===== src/rtl/mips_mem_pkg.sv =====
// Shared types and default constants for the multicycle MIPS memory access path.
package mips_mem_pkg;

    // Request sequencing states of the access unit.
    typedef enum logic [1:0] {
        IDLE   = 2'd0,
        ACCESS = 2'd1,
        RESP   = 2'd2
    } state_t;

    // Reason a request was rejected; NONE means the access goes to memory.
    typedef enum logic [1:0] {
        NONE      = 2'd0,
        MISALIGN  = 2'd1,
        UNMAPPED  = 2'd2,
        ROM_WRITE = 2'd3
    } fault_cause_t;

    // Region the accepted access targets.
    typedef struct packed {
        logic rom;
        logic ram;
    } region_t;

    localparam logic [31:0] DEFAULT_ROM_BASE  = 32'h0040_0000;
    localparam int          DEFAULT_ROM_WORDS = 64;
    localparam logic [31:0] DEFAULT_RAM_BASE  = 32'h1001_0000;
    localparam int          DEFAULT_RAM_WORDS = 64;

    // True when a checker result lets the access proceed to memory.
    function automatic logic cause_is_clean(input fault_cause_t cause);
        return cause == NONE;
    endfunction

endpackage


===== src/rtl/addr_region_check.sv =====
// Combinational address decoder: classifies an address as ROM / RAM and
// reports why an access to it would be rejected. Also usable by the memory
// system wrapper's decoder.
module addr_region_check
    import mips_mem_pkg::*;
#(
    parameter int                    ADDR_WIDTH = 32,
    parameter logic [ADDR_WIDTH-1:0] ROM_BASE   = ADDR_WIDTH'(DEFAULT_ROM_BASE),
    parameter int                    ROM_WORDS  = DEFAULT_ROM_WORDS,
    parameter logic [ADDR_WIDTH-1:0] RAM_BASE   = ADDR_WIDTH'(DEFAULT_RAM_BASE),
    parameter int                    RAM_WORDS  = DEFAULT_RAM_WORDS
) (
    input  logic [ADDR_WIDTH-1:0] addr,
    input  logic                  we,
    output logic                  is_rom,
    output logic                  is_ram,
    output fault_cause_t          cause
);

    // Exclusive upper bounds; regions are assumed not to wrap the address space.
    localparam logic [ADDR_WIDTH-1:0] ROM_LIMIT = ROM_BASE + ADDR_WIDTH'(4 * ROM_WORDS);
    localparam logic [ADDR_WIDTH-1:0] RAM_LIMIT = RAM_BASE + ADDR_WIDTH'(4 * RAM_WORDS);

    // Region membership and fault priority: alignment, then mapping, then ROM write.
    always_comb begin
        is_rom = (addr >= ROM_BASE) && (addr < ROM_LIMIT);
        is_ram = (addr >= RAM_BASE) && (addr < RAM_LIMIT);
        cause  = NONE;
        if (addr[1:0] != 2'b00) begin
            cause = MISALIGN;
        end else if (!is_rom && !is_ram) begin
            cause = UNMAPPED;
        end else if (we && is_rom) begin
            cause = ROM_WRITE;
        end
    end

endmodule


===== src/rtl/mem_access_unit.sv =====
// Memory access unit for the multicycle MIPS datapath. Accepts one request at
// a time, drives the memory system, captures read data into IR or MDR and
// reports completion or a fault with a one-cycle done pulse.
//
// Handshake: a request transfers on a rising edge where req_valid_i and
// req_ready_o are both high; req_ready_o is high only in IDLE, so valid while
// busy is simply not taken and control keeps it asserted until it is.
module mem_access_unit
    import mips_mem_pkg::*;
#(
    parameter int                    DATA_WIDTH   = 32,
    parameter int                    ADDR_WIDTH   = 32,
    parameter logic [ADDR_WIDTH-1:0] ROM_BASE     = ADDR_WIDTH'(DEFAULT_ROM_BASE),
    parameter int                    ROM_WORDS    = DEFAULT_ROM_WORDS,
    parameter logic [ADDR_WIDTH-1:0] RAM_BASE     = ADDR_WIDTH'(DEFAULT_RAM_BASE),
    parameter int                    RAM_WORDS    = DEFAULT_RAM_WORDS,
    parameter int                    READ_LATENCY = 1   // legal range 1..4
) (
    input  logic                  clk_i,
    input  logic                  rst_i,
    input  logic                  req_valid_i,
    output logic                  req_ready_o,
    input  logic                  iord_i,
    input  logic                  we_i,
    input  logic                  ir_write_i,
    input  logic [ADDR_WIDTH-1:0] pc_i,
    input  logic [ADDR_WIDTH-1:0] alu_addr_i,
    input  logic [DATA_WIDTH-1:0] wdata_i,
    output logic [ADDR_WIDTH-1:0] ms_addr_o,
    output logic                  ms_we_o,
    output logic [DATA_WIDTH-1:0] ms_wdata_o,
    input  logic [DATA_WIDTH-1:0] ms_rdata_i,
    output logic [DATA_WIDTH-1:0] instr_o,
    output logic [DATA_WIDTH-1:0] mdr_o
    ,
    output logic                  done_o,
    output logic                  fault_o
);

    // Wide enough for READ_LATENCY up to 4.
    localparam int             CNT_W    = 3;
    localparam logic [CNT_W-1:0] LAST_CNT = CNT_W'(READ_LATENCY - 1);

    state_t                state_q;
    state_t                state_d;
    logic [ADDR_WIDTH-1:0] sel_addr;
    logic                  sel_is_rom;
    logic                  sel_is_ram;
    fault_cause_t          sel_cause;
    logic                  req_ok;

    logic [ADDR_WIDTH-1:0] addr_q;
    logic [DATA_WIDTH-1:0] wdata_q;
    logic                  we_q;
    logic                  ir_write_q;
    region_t               region_q;
    fault_cause_t          cause_q;     // debug: cause of the last accepted request
    logic [CNT_W-1:0]      cnt_q;
    logic [DATA_WIDTH-1:0] ir_q;
    logic [DATA_WIDTH-1:0] mdr_q;

    logic                  accept;
    logic                  cnt_inc;
    logic                  load_rd;

    // IorD address select ahead of the region checker.
    always_comb begin
        sel_addr = iord_i ? alu_addr_i : pc_i;
    end

    addr_region_check #(
        .ADDR_WIDTH (ADDR_WIDTH),
        .ROM_BASE   (ROM_BASE),
        .ROM_WORDS  (ROM_WORDS),
        .RAM_BASE   (RAM_BASE),
        .RAM_WORDS  (RAM_WORDS)
    ) u_check (
        .addr   (sel_addr),
        .we     (we_i),
        .is_rom (sel_is_rom),
        .is_ram (sel_is_ram),
        .cause  (sel_cause)
    );

    // A request goes to memory only when it is clean and lands in a mapped region.
    always_comb begin
        req_ok = cause_is_clean(sel_cause) && (sel_is_rom || sel_is_ram);
    end

    // State register.
    always_ff @(posedge clk_i or posedge rst_i) begin
        if (rst_i) begin
            state_q <= IDLE;
        end else begin
            state_q <= state_d;
        end
    end

    // Next-state and handshake / strobe decode.
    always_comb begin
        state_d     = state_q;
        req_ready_o = 1'b0;
        ms_we_o     = 1'b0;
        done_o      = 1'b0;
        fault_o     = 1'b0;
        accept      = 1'b0;
        cnt_inc     = 1'b0;
        load_rd     = 1'b0;
        unique case (state_q)
            IDLE: begin
                req_ready_o = 1'b1;
                if (req_valid_i) begin
                    accept  = 1'b1;
                    state_d = req_ok ? ACCESS : RESP;
                end
            end
            ACCESS: begin
                if (we_q) begin
                    // Single-cycle write strobe; writes can only target RAM.
                    ms_we_o = region_q.ram;
                    state_d = RESP;
                end else if (cnt_q == LAST_CNT) begin
                    load_rd = region_q.rom || region_q.ram;
                    state_d = RESP;
                end else begin
                    cnt_inc = 1'b1;
                end
            end
            RESP: begin
                done_o  = 1'b1;
                fault_o = !cause_is_clean(cause_q);
                state_d = IDLE;
            end
            default: begin
                state_d = IDLE;
            end
        endcase
    end

    // Request latch: faulted requests leave the bus-facing registers untouched.
    always_ff @(posedge clk_i or posedge rst_i) begin
        if (rst_i) begin
            addr_q     <= '0;
            wdata_q    <= '0;
            we_q       <= 1'b0;
            ir_write_q <= 1'b0;
            region_q   <= '0;
            cause_q    <= NONE;
        end else if (accept) begin
            cause_q <= sel_cause;
            if (req_ok) begin
                addr_q     <= sel_addr;
                wdata_q    <= wdata_i;
                we_q       <= we_i;
                ir_write_q <= ir_write_i;
                region_q   <= '{rom: sel_is_rom, ram: sel_is_ram};
            end
        end
    end

    // Read latency counter: restarts on every accepted request.
    always_ff @(posedge clk_i or posedge rst_i) begin
        if (rst_i) begin
            cnt_q <= '0;
        end else if (accept) begin
            cnt_q <= '0;
        end else if (cnt_inc) begin
            cnt_q <= cnt_q + 1'b1;
        end
    end

    // IR / MDR capture on the edge that ends the last read cycle.
    always_ff @(posedge clk_i or posedge rst_i) begin
        if (rst_i) begin
            ir_q  <= '0;
            mdr_q <= '0;
        end else if (load_rd) begin
            if (ir_write_q) begin
                ir_q <= ms_rdata_i;
            end else begin
                mdr_q <= ms_rdata_i;
            end
        end
    end

    // Registered values go straight to the memory system and datapath.
    always_comb begin
        ms_addr_o  = addr_q;
        ms_wdata_o = wdata_q;
        instr_o    = ir_q;
        mdr_o      = mdr_q;
    end

endmodule


===== config.mk =====
export PLATFORM = asap7
export DESIGN_NAME = mem_access_unit
export DESIGN_NICKNAME = d
export VERILOG_FILES = /design/src/rtl/mips_mem_pkg.sv /design/src/rtl/addr_region_check.sv /design/src/rtl/mem_access_unit.sv
export SDC_FILE = /design/constraint.sdc
export NUM_CORES = 1
export LEC_CHECK = 0
export BUFFER_PORTS_ARGS = -buffer_cell BUFx4_ASAP7_75t_R
export CAP_MARGIN = 10
export CORE_MARGIN = 0.75
export CORE_UTILIZATION = 50
export CORNER = WC
export DETAILED_ROUTE_END_ITERATION = 7
export PLACE_DENSITY_LB_ADDON = 0.08
export SLEW_MARGIN = 5
export SYNTH_ARGS = -nofsm -noshare
export SYNTH_HDL_FRONTEND = slang
export SYNTH_HIERARCHICAL = 1
export SYNTH_MINIMUM_KEEP_SIZE = 0
export SYNTH_SLANG_ARGS = --single-unit
export TNS_END_PERCENT = 50

===== constraint.sdc =====
# times in ps, capacitances in fF
create_clock -name clk_i -period 1200 [get_ports clk_i]
set_input_delay 120 -clock clk_i [delete_from_list [all_inputs] [get_ports clk_i]]
set_output_delay 120 -clock clk_i [all_outputs]
set_load 1 [all_outputs]

# Yosys cells after proc, flatten, opt, wreduce, memory -nomap -nowiden

Index checks and enable logic that the tools add are counted.
Widths: inputs -> output; s select.

Word-level logic and storage cells: 65
Output and inout bits: 132
Bits in registers: 139
Input port bits: 134

Reduce and logical (&&, ||, !) cells: 20
Bitwise operators: 1
Add/subtract/negate cells: 1
Muxes and demuxes: 24
$lt $le $gt $ge: 4
Equal/unequal tests: 4

Operators with widths:

| kind                 | count |
|---|---|
| $ge 32x23->1 const B | 1 |
| $ge 32x29->1 const B | 1 |
| $lt 32x23->1 const B | 1 |
| $lt 32x29->1 const B | 1 |
| $mux 32              | 1 |
| $mux 2               | 7 |
| $mux 1               | 13 |
| $reduce_and 2->1     | 4 |
| $logic_not 2->1      | 3 |
| $mux 3               | 2 |
| $logic_and 1x1->1    | 5 |
| $pmux 2 s2           | 1 |
| $reduce_bool 2->1    | 2 |
| $add 3x1->3 const B  | 1 |
| $logic_not 1->1      | 3 |
| $logic_not 3->1      | 1 |
| $ne 3x3->1 const B   | 1 |
| $eq 2x1->1 const B   | 1 |
| $eq 2x2->1 const B   | 1 |
| $logic_or 1x1->1     | 2 |
| $ne 2x2->1 const B   | 1 |
| $not 1->1            | 1 |

# Depth between registers and ports, before layout

Gate-level depths: netlist of the first run.

Depth in word-level cells: 12
Gate-level depth with buffers: 13
Mapped depth without buffers: 10

# Hierarchy

Netlist of the first run, hierarchy kept.

By module, submodules not included:

| module            | cells each | instances | area each (µm²) | seq. area each (µm²) |
|---|---|---|---|---|
| mem_access_unit   | 678        | 1         | 98.459          | 52.692 |
| addr_region_check | 16         | 1         | 1.852           | 0.000 |

# Least setup slack after synthesis of the first run

Ideal clock, no wire load.

Path type: input-to-reg
Start point: input iord_i
End point: register we_q
Library setup time: 34.0 ps
Setup slack: 476.9 ps
Buffers on the path: 3
Required time: 1,166.0 ps
Arrival: 689.1 ps
Cell stages on the path: 13
Cells stage by stage: BUFx2 -> AND2x2 -> AO21x1 -> OR4x1 -> OR5x1 -> NOR2x2 -> AND4x2 -> NOR2x1 -> OR4x1 -> BUFx12f -> BUFx12f -> NAND2x1 -> OA21x2

Word-level cells in the longest chain between the ends: 10
Elaborated cells on any way between the ends: 19
Those cells by class: order compare (4); mux (4); reduce/logical (11)

Ends and longest elaborated chain:

| what                                         | line                    | source |
|---|---|---|
| start: declaration                           | mem_access_unit.sv:23   | `input logic iord_i,` |
| $mux 32 (*)                                  | mem_access_unit.sv:68   | `sel_addr = iord_i ? alu_addr_i : pc_i;` |
| via sel_addr[11]                             | mem_access_unit.sv:46   | `logic [ADDR_WIDTH-1:0] sel_addr;` |
| $ge 32x29->1 or $lt 32x29->1 (tied branches) | addr_region_check.sv:27 | `is_ram = (addr >= RAM_BASE) && (addr < RAM_LIMIT);` |
| $logic_and 1x1->1 (*)                        | addr_region_check.sv:27 |  |
| via sel_is_ram                               | mem_access_unit.sv:48   | `logic sel_is_ram;` |
| $logic_not 1->1                              | addr_region_check.sv:31 | `end else if (!is_rom && !is_ram) begin` |
| $logic_and 1x1->1                            | addr_region_check.sv:31 |  |
| $mux 2                                       | addr_region_check.sv:31 |  |
| $mux 2                                       | addr_region_check.sv:29 | `if (addr[1:0] != 2'b00) begin` |
| $logic_not 2->1                              | mips_mem_pkg.sv:32      | `return cause == NONE;` |
| $logic_and 1x1->1 (*)                        | mem_access_unit.sv:87   | `req_ok = cause_is_clean(sel_cause) && (sel_is_rom \|\| sel_is_ram);` |
| $reduce_and 2->1 (no source line) (*)        | n/a                     |  |
| end signal: assignment                       | mem_access_unit.sv:154  | `we_q <= we_i;` |
| end: declaration                             | mem_access_unit.sv:54   | `logic we_q;` |

The timed path passes the listed nets; every way through them passes the cells marked *.
A chain may end at the register's enable or synchronous reset.

# Final worst setup path of the first run

Start point: input iord_i
End point: register wdata_q[10] (netlist: ms_wdata_o[10])

Word-level cells in the longest chain between the ends: 10
Elaborated cells on any way between the ends: 19
Those cells by class: order compare (4); mux (4); reduce/logical (11)

Ends and longest elaborated chain:

| what                                         | line                    | source |
|---|---|---|
| $mux 32 (*)                                  | mem_access_unit.sv:68   |  |
| via sel_addr[12]                             | mem_access_unit.sv:46   |  |
| $ge 32x29->1 or $lt 32x29->1 (tied branches) | addr_region_check.sv:27 |  |
| $logic_and 1x1->1 (*)                        | addr_region_check.sv:27 |  |
| via sel_is_ram                               | mem_access_unit.sv:48   |  |
| $logic_not 1->1                              | addr_region_check.sv:31 |  |
| $logic_and 1x1->1                            | addr_region_check.sv:31 |  |
| $mux 2                                       | addr_region_check.sv:31 |  |
| $mux 2                                       | addr_region_check.sv:29 |  |
| $logic_not 2->1                              | mips_mem_pkg.sv:32      |  |
| $logic_and 1x1->1 (*)                        | mem_access_unit.sv:87   |  |
| $reduce_and 2->1 (no source line) (*)        | n/a                     |  |
| end signal: assignment                       | mem_access_unit.sv:153  | `wdata_q <= wdata_i;` |
| end: declaration                             | mem_access_unit.sv:53   | `logic [DATA_WIDTH-1:0] wdata_q;` |

Marked as above.

==> results.py, run 1 <==
metrics = {
    "detailed_routing": {
        "first_pass_iters": 3,
        "ant_nets": 0,
        "drt-initial-drc-count": 199,
        "routedWlPerCell_um": 1.78,
        "vias": 7443,
        "drcViolationCount": 0,
        "routed_via_density": 6.22,
        "wl_um": 2140,
    },
    "timing": {
        "min_period_over_period_pct": 72.7,
        "fmaxAchievable_mhz": 1150,
        "final-max-slew-violation-count": 0,
        "rsz0062_at_grt": "false",
        "hold_viol": 0,
        "fin_crit_ps": 873,
        "worst_clock_skew_ps": 7.64,
        "worstMarginPinSlew_ps": 290,
        "setup_viol_count_final": 0,
        "finalSetupTns_ps": 0,
        "max_slew_margin_pct": 9.33,
    },
    "synthesis": {
        "ys_ff_latch": 139,
        "synthAdderAreaFrac_pct": 0,
        "synth_comb_area_leader": "compound AO/OA/AOI/OAI gates",
        "avgSynthCellArea_sq_um": 0.145,
        "synth-seq-area-share_pct": 52.5,
        "synth_xor_area_share_pct": 0.160,
        "synth_compound_area_share_pct": 20.1,
        "syn_area_sq_um": 100,
        "yosysUniqueCellTypes": 33,
        "synth_cells": 694,
        "yosys_warnings": 33,
        "yosys.area_share.simple_pct": 15.9,
    },
    "grt": {
        "grt.overflow.total": 0,
        "grt_pass1_vias": 7314,
        "grt_start_max_net_pins": 104,
        "grt_pass1_wl_um": 3450,
        "track_usage_pct": 10.9,
    },
    "final_layout": {
        "instances_no_fill": 1197,
        "nNetsFinal": 1214,
        "drive_above_1_share_pct": 44.6,
        "diodes": 0,
        "syn2layout_area_growth_pct": 36.4,
    },
    "place": {
        "dp.cells": 1165,
        "hpwl_um": 1580,
        "gp_congestion": 0.569,
        "portBuffers": 265,
    },
    "clocking": {
        "postCtsSetupRepairBufs": 0,
        "cts-root-buf": "BUFx4",
        "cts_made_buffers": 17,
        "clk_pin_slew_worst_paths_ps": 25,
        "clock_latency_ps": 122,
        "hold_buffers": 0,
        "clockBufferDepth": 2,
        "ctsResizeCount": 0,
        "ctsHtreeMaxLevel": 4,
        "cts_tree": "done",
        "cts.sinks": 139,
    },
    "critical_path": {
        "cp_slowest_cell": "OR5x1",
        "reg2reg_from": "state_q[1]$_DFFE_PP0P_",
        "critPathKind": "in2reg",
        "cp-end-kind": "flip-flop",
        "path_cells": "BUFx4 > INVx1 > BUFx2 > AO21x1 > OR4x1 > OR5x1 > NOR2x2 > AND4x2 > NOR2x1 > OR4x1 > BUFx6f > NAND2x1 > OA21x2",
        "crit_fanout": 103,
        "crit_arrival_ps": 953,
        "r2r-end": "instr_o[1]$_DFFE_PP0P_",
        "critPathLaunchType": "input pin",
        "critical_path.max_stage_delay_ps": 98,
        "required_ps": 1281,
        "rr_worst_depth": 4,
        "path_common_cell": "OR4x1",
        "reg2reg_slack_ps": 616,
    },
    "job": {
        "drv_cap": 0,
    },
    "worst_hold_path": {
        "worstHoldStart": "wdata_i[14]",
        "hold_end": "ms_wdata_o[14]$_DFFE_PP0P_",
        "hp-class": "in2reg",
        "hold_path_depth": 2,
    },
    "power": {
        "ir_drop_mv": 0.874,
        "powerDensity_mw_per_mm2": 1460,
        "p_leak_nw": 1820,
    },
    "floorplan": {
        "die_y_um": 15.7,
        "die_area_sq_um": 245,
        "placeableCoreArea_sq_um": 199,
        "ioPinCount": 266,
        "dieWidth_um": 15.7,
        "rows": 52,
        "start_util_pct": 50.5,
    },
    "run_status": {
        "status": "finished, final reports clean",
    },
}
worst max path at each step:
| stage | start | depth (start not counted) | slack, ps | to |
|---|---|---|---|---|
| final | iord_i | 13 | 327 | ms_wdata_o[10]$_DFFE_PP0P_ |
| after global routing | iord_i | 13 | 301 | ms_wdata_o[12]$_DFFE_PP0P_ |
| after CTS | iord_i | 13 | 360 | ms_wdata_o[10]$_DFFE_PP0P_ |
| after floorplan | rst_i | 1 | 417 | cause_q[0]$_DFFE_PP0P_ |
| after global placement | iord_i | 13 | 253 | ms_wdata_o[16]$_DFFE_PP0P_ |
| after detailed placement | iord_i | 13 | 241 | ms_wdata_o[10]$_DFFE_PP0P_ |
cell families after synthesis:
kind of cell | count (synthesis)
other | 1
XOR/XNOR | 1
flip-flops | 139
buffers and inverters | 178
AO/OA/AOI/OAI | 205
AND/OR/NAND/NOR | 170
Yosys cell counts:
cell	n	area share [%]
AOI21x1	1	0.12
INVx1	135	5.9
OAI22x1	1	0.15
OR3x1	36	3.1
OAI21x1	1	0.12
AND2x2	36	3.1
NAND3x2	1	0.29
OR5x1	2	0.23
BUFx2	14	1.0
BUFx6f	8	1.2
OR2x2	1	0.087
OA211x2	1	0.12
OA21x2	134	14
DFFASRHQNx1	139	53
AOI211x1	1	0.17
NAND2x2	1	0.15
AO21x1	65	5.7
OR4x1	8	0.81
TIEHIx1	1	0.044
AND5x2	1	0.29
NOR2x1	2	0.17
NOR2x2	2	0.29
XOR2x2	1	0.16
BUFx3	12	1.0
BUFx12f	8	2.1
AND3x1	3	0.26
OR5x2	1	0.13
AND4x2	1	0.12
NAND3x1	1	0.16
INVx2	1	0.058
AO21x2	1	0.10
NAND2x1	73	6.4
NOR3x2	1	0.29
report_power, final:
group / switching, mW / internal [mW] / leakage (nW)
Combinational: 0.00943 / 0.0114 / 1390
Sequential: 0.000335 / 0.0758 / 340
Clock: 0.0447 / 0.0555 / 95.5
placed cells by master (no fill, tap or decap), types with 17 or more instances in the layout:
cell type / n
INVx1: 134
NAND2x1: 73
BUFx4: 266
OA21x2: 134
BUFx10: 17
OR3x1: 36
AO21x1: 65
TIEHIx1: 139
AND2x2: 36
DFFASRHQNx1: 139
critical path: cells and delay by family:
family / cells / cell delay, ps
AO/OA/AOI/OAI: 2 / 89
buffers and inverters: 4 / 305
AND/OR/NAND/NOR: 7 / 377
registers in the layout, indices dropped and copies added (netlist names):
signal / flops
cause_q: 2
cnt_q: 3
instr_o: 32
ir_write_q: 1
mdr_o: 32
ms_addr_o: 32
ms_wdata_o: 32
region_q: 2
state_q: 2
we_q: 1
cell type report:
class | count | area (sq um)
well taps | 104 | 3.03
tie cells | 139 | 6.08
fillers | 1176 | 61.8
flip-flops and latches | 139 | 52.7
inverters | 136 | 6.01
repair buffers | 271 | 27.6
clock inverters | 12 | 1.28
clock buffers | 20 | 3.82
multi-input cells | 376 | 36.3
metrics by stage:
stage          hold slack [ps]  area [sq um]  util (%)  setup WS (ps)  power [mW]
3_3_place_gp               102           132      66.3            253       0.100
6_report                  40.1           137      68.9            327       0.199
3_5_place_dp               103           132      66.3            241       0.100
2_1_floorplan             99.5           106         -            417      0.0896
4_1_cts                   37.5           137      68.9            360       0.200
5_1_grt                   30.6           137      68.9            301       0.205
per-layer routing:
layer | share of wire [%] | vias up | wire [um] | GRT usage (%)
M5 | 5.7 | 0 | 121 | 3.85
M6 | 0 | 0 | 0 | 0
M1 | - | 2826 | - | -
M7 | 0 | - | 0 | 0
M4 | 12 | 155 | 258 | 5.30
M2 | 36 | 3974 | 764 | 24.4
M3 | 46 | 488 | 992 | 20.5
Note: power is estimated with default switching activity, not from simulation.
==> run 2, diff against run 1 <==
Clock period 1200 ps to 815 ps, I/O delays scaled along.
==> results.py, run 2 (synthesis results as in run 1) <==
metrics = {
    "timing": {
        "fmaxAchievable_mhz": 1490,
        "worst_clock_skew_ps": 7.97,
        "finalSetupTns_ps": 0,
        "rsz0062_at_grt": "false",
        "hold_viol": 0,
        "whs_ps": 6.74,
        "min_period_over_period_pct": 82.5,
        "fin_ws_ps": 143,
        "worstMarginPinSlew_ps": 243,
        "fin_crit_ps": 672,
        "max_slew_margin_pct": 24.2,
        "setup_viol_count_final": 0,
        "final-max-slew-violation-count": 0,
    },
    "power": {
        "powerDensity_mw_per_mm2": 2100,
        "ir_drop_mv": 1.12,
        "p_leak_nw": 1910,
    },
    "detailed_routing": {
        "routed_via_density": 6.13,
        "routedWlPerCell_um": 1.74,
        "drt-initial-drc-count": 153,
        "ant_nets": 0,
        "drcViolationCount": 0,
        "wl_um": 2200,
        "vias": 7766,
        "first_pass_iters": 4,
    },
    "clocking": {
        "cts_made_buffers": 17,
        "clk_pin_slew_worst_paths_ps": 22,
        "ctsHtreeMaxLevel": 4,
        "clockBufferDepth": 2,
        "cts-root-buf": "BUFx4",
        "clock_latency_ps": 123,
        "cts_tree": "done",
        "cts.sinks": 139,
        "ctsResizeCount": 0,
    },
    "critical_path": {
        "required_ps": 897,
        "cp-end-kind": "flip-flop",
        "crit_fanout": 37,
        "crit_arrival_ps": 754,
        "critPathKind": "in2reg",
        "critPathLaunchType": "input pin",
        "reg2reg_slack_ps": 229,
    },
    "floorplan": {
        "start_util_pct": 50.5,
        "placeableCoreArea_sq_um": 199,
        "rows": 52,
        "ioPinCount": 266,
        "die_area_sq_um": 245,
        "dieWidth_um": 15.7,
        "die_y_um": 15.7,
    },
    "grt": {
        "grt_pass1_wl_um": 3460,
        "grt_pass1_vias": 7261,
        "grt.overflow.total": 0,
        "grt_start_max_net_pins": 77,
        "track_usage_pct": 10.9,
    },
    "place": {
        "hpwl_um": 1620,
        "portBuffers": 265,
        "dp.cells": 1173,
        "place_ws_ps": 32.4,
        "gp_congestion": 0.572,
    },
    "final_layout": {
        "n_fill_cell": 1036,
        "instances_no_fill": 1267,
        "diodes": 0,
        "drive_above_1_share_pct": 47.9,
        "syn2layout_area_growth_pct": 41.8,
        "final_cell_mix": "266 x BUFx4, 139 x DFFASRHQNx1, 139 x TIEHIx1",
        "layout_commonest_cell": "BUFx4",
        "nNetsFinal": 1284,
        "utilization_pct": 71.6,
    },
    "job": {
        "drv_cap": 0,
    },
    "worst_hold_path": {
        "hp-class": "in2reg",
    },
    "run_status": {
        "status": "finished, final reports clean",
    },
}
[run 2: cell count changes in the layout (fill, tap and decap cells not counted), sizes merged]
cell  delta
INV      -1
BUF     +71
[run 2: final cells by class]
class,instances,area [sq um],area share (%)
clock buffers,21,3.92,2.76
clock inverters,11,1.24,0.871
inverters,136,6.01,4.22
multi-input cells,376,36.3,25.5
flip-flops and latches,139,52.7,37.0
well taps,104,3.03,2.13
tie cells,139,6.08,4.27
repair buffers,341,33.0,23.2
[run 2: per-layer routing]
layer  share of wire [%]  vias to the layer above  routed length [um]  GRT usage, %
M1                     -                     2965                   -             -
M2                    35                     4079                 775          24.9
M3                    48                      561                1050          20.5
M4                    12                      161                 262          4.77
M5                   5.4                        0                 119          4.04
M6                     0                        0                   0             0
M7                     0                        -                   0             0
[run 2: per-stage QoR]
stage	instance area (sq um)	total power [mW]
global route	142	0.307
detailed placement	133	0.147
floorplan	106	0.131
CTS	138	0.296
finish	142	0.298
global placement	133	0.147
[run 2: where the power goes]
part	switching [mW]	internal (mW)	leakage (nW)	total (mW)
Sequential	0.000484	0.112	340	0.112
Clock	0.0661	0.0834	97.0	0.150
Combinational	0.0150	0.0200	1470	0.0364
Total	0.0815	0.215	1910	0.298
[run 2: worst paths after layout]
kind	startpoint	end	cells after the start
min in group asynchronous	rst_i	instr_o[0]$_DFFE_PP0P_	2
setup reg to reg	state_q[1]$_DFFE_PP0P_	instr_o[28]$_DFFE_PP0P_	4
hold / removal	ms_rdata_i[3]	mdr_o[3]$_DFFE_PP0P_	2
hold reg to reg	ms_addr_o[6]$_DFFE_PP0P_	ms_addr_o[6]$_DFFE_PP0P_	2
max in group asynchronous	rst_i	ms_addr_o[20]$_DFFE_PP0P_	3
setup / recovery	iord_i	ms_addr_o[14]$_DFFE_PP0P_	13
[run 2: what timing repair did]
action | 4_1_cts | 5_1_grt
hold buffers | 8 | 54
setup buffers | 0 | 0
endpoints found under the hold margin | 8 | 54
[run 2: worst max-delay path, stage by stage]
cell and delay (ps):
BUFx4 48, INVx1 26, BUFx5 56, AO21x1 45, OR4x1 59, OR4x1 86, NOR2x2 27, AND4x2 58
NOR2x1 23, OR4x1 71, BUFx3 82, NAND2x1 37, OA21x2 37
==> run 3, diff against run 2 <==
Clock period 815 ps to 660 ps, I/O delays scaled along.
==> results.py, run 3 (synthesis results as in run 1) <==
metrics = {
    "run_status": {
        "status": "finished, final reports clean",
    },
    "floorplan": {
        "rows": 52,
        "die_y_um": 15.7,
        "die_area_sq_um": 245,
        "placeableCoreArea_sq_um": 199,
        "ioPinCount": 266,
        "dieWidth_um": 15.7,
        "start_util_pct": 50.5,
    },
    "critical_path": {
        "required_ps": 741,
        "crit_family": "simple AND/OR/NAND/NOR gates",
        "critPathLaunchType": "input pin",
        "cp_slowest_cell": "OR5x1",
        "path_cells": "BUFx4 > INVx1 > BUFx6f > AO21x1 > OR4x1 > OR5x1 > NOR2x2 > AND4x2 > NOR2x1 > OR4x1 > BUFx5 > NAND2x1 > OA21x2",
        "critical_path.max_stage_delay_ps": 91,
        "crit_arrival_ps": 711,
        "path_buf_inv": 4,
        "path_common_cell": "OR4x1",
        "cp-end-kind": "flip-flop",
        "critPathKind": "in2reg",
        "crit_fanout": 25,
    },
    "place": {
        "portBuffers": 265,
        "place_ws_ps": -73.5,
        "dpl_cell_area_sq_um": 135,
        "hpwl_um": 1630,
        "gp_congestion": 0.578,
    },
    "grt": {
        "use_m3_pct": 21.6,
        "top_usage_layer": "M2",
        "grt.overflow.total": 0,
        "grt_use_m2_pct": 26.0,
        "m4_usage_pct": 4.93,
        "grt_pass1_vias": 7783,
        "grt_pass1_wl_um": 3600,
        "grt_start_max_net_pins": 90,
        "track_usage_pct": 11.3,
    },
    "timing": {
        "min_period_over_period_pct": 95.4,
        "worstMarginPinSlew_ps": 259,
        "whs_ps": 9.94,
        "final-max-slew-violation-count": 0,
        "rsz0062_at_grt": "false",
        "fin_ws_ps": 30.4,
        "max_slew_margin_pct": 19.1,
        "setup_viol_count_final": 0,
        "fin_crit_ps": 630,
        "worst_clock_skew_ps": 8.64,
        "hold_viol": 0,
        "fmaxAchievable_mhz": 1590,
    },
    "clocking": {
        "cts_tree": "done",
        "cts_made_buffers": 17,
        "cts-root-buf": "BUFx4",
        "clockBufferDepth": 2,
        "clock_latency_ps": 122,
        "ctsHtreeMaxLevel": 4,
        "cts.sinks": 139,
        "clk_pin_slew_worst_paths_ps": 23,
    },
    "detailed_routing": {
        "drt-initial-drc-count": 195,
        "m3_length_um": 1050,
        "ant_nets": 0,
        "drcViolationCount": 0,
        "wl_m2_um": 814,
        "wl_m4_um": 254,
        "wl_um": 2230,
        "routed_via_density": 6.10,
        "first_pass_iters": 4,
        "routedWlPerCell_um": 1.71,
        "vias": 7967,
    },
    "final_layout": {
        "syn2layout_area_growth_pct": 44.6,
        "nNetsFinal": 1323,
        "diodes": 0,
        "drive_above_1_share_pct": 49.6,
        "layout_commonest_cell": "BUFx4",
        "n_fill_cell": 1066,
        "multi_input_area_sq_um": 36.3,
        "seq_area_sq_um": 52.7,
        "fin_area_sq_um": 145,
        "final_cell_mix": "266 x BUFx4, 139 x DFFASRHQNx1, 139 x TIEHIx1",
    },
    "worst_hold_path": {
        "hp-class": "in2async",
    },
    "power": {
        "p_leak_nw": 1950,
        "powerDensity_mw_per_mm2": 2520,
        "ir_drop_mv": 1.46,
    },
    "job": {
        "drv_cap": 0,
    },
}
==> run 3: layout make-up <==
| type | count | share of cell area [%] |
|---|---|---|
| tap | 104 | 2.09 |
| clock buffer | 20 | 2.56 |
| timing repair buffer | 380 | 24.7 |
| multi-input combinational | 376 | 25.0 |
| sequential | 139 | 36.3 |
| clock inverter | 12 | 1.03 |
| inverter | 136 | 4.15 |
| tie | 139 | 4.19 |
==> run 3: path summary, 6_finish.rpt <==
| path | start | to | slack (ps) | cells after the start |
|---|---|---|---|---|
| hold / removal | rst_i | instr_o[0]$_DFFE_PP0P_ | 10 | 2 |
| setup reg to reg | state_q[0]$_DFFE_PP0P_ | mdr_o[25]$_DFFE_PP0P_ | 155 | 5 |
| setup / recovery | iord_i | ms_wdata_o[19]$_DFFE_PP0P_ | 30 | 13 |
| hold reg to reg | ms_wdata_o[8]$_DFFE_PP0P_ | ms_wdata_o[8]$_DFFE_PP0P_ | 103 | 2 |
| max in group asynchronous | rst_i | ms_addr_o[26]$_DFFE_PP0P_ | 448 | 3 |
| min in group clk_i | wdata_i[13] | ms_wdata_o[13]$_DFFE_PP0P_ | 13 | 3 |
==> run 3: layer usage <==
layer | vias up | part of all wire [%]
M2 | 4215 | 37
M1 | 3043 | -
M4 | 159 | 11
M3 | 550 | 47
M6 | 0 | 0
M7 | - | 0
M5 | 0 | 5.0
==> run 3: per-stage QoR <==
stage               total power [mW]  TNS, ps  utilization (%)  std cells
floorplan                      0.161     -493                -        832
global placement               0.184    -4445             68.0       1207
detailed placement             0.184    -4659             68.0       1207
CTS                            0.367        0             73.0       1306
global route                   0.377        0             73.0       1306
finish                         0.365        0             73.0       1306
==> run 3: timing repair <==
action / 4_1_cts / 5_1_grt
hold buffers: 67 / 0
resized for setup: 0 / 0
endpoints found under the hold margin: 67 / 0
setup buffers: 0 / 0
==> run 3: power by group <==
| group | internal [mW] | switching, mW | leakage [nW] | total [mW] |
|---|---|---|---|---|
| combinational | 0.0271 | 0.0193 | 1510 | 0.0479 |
| sequential | 0.138 | 0.000617 | 340 | 0.139 |
| clock | 0.0981 | 0.0806 | 92.9 | 0.179 |
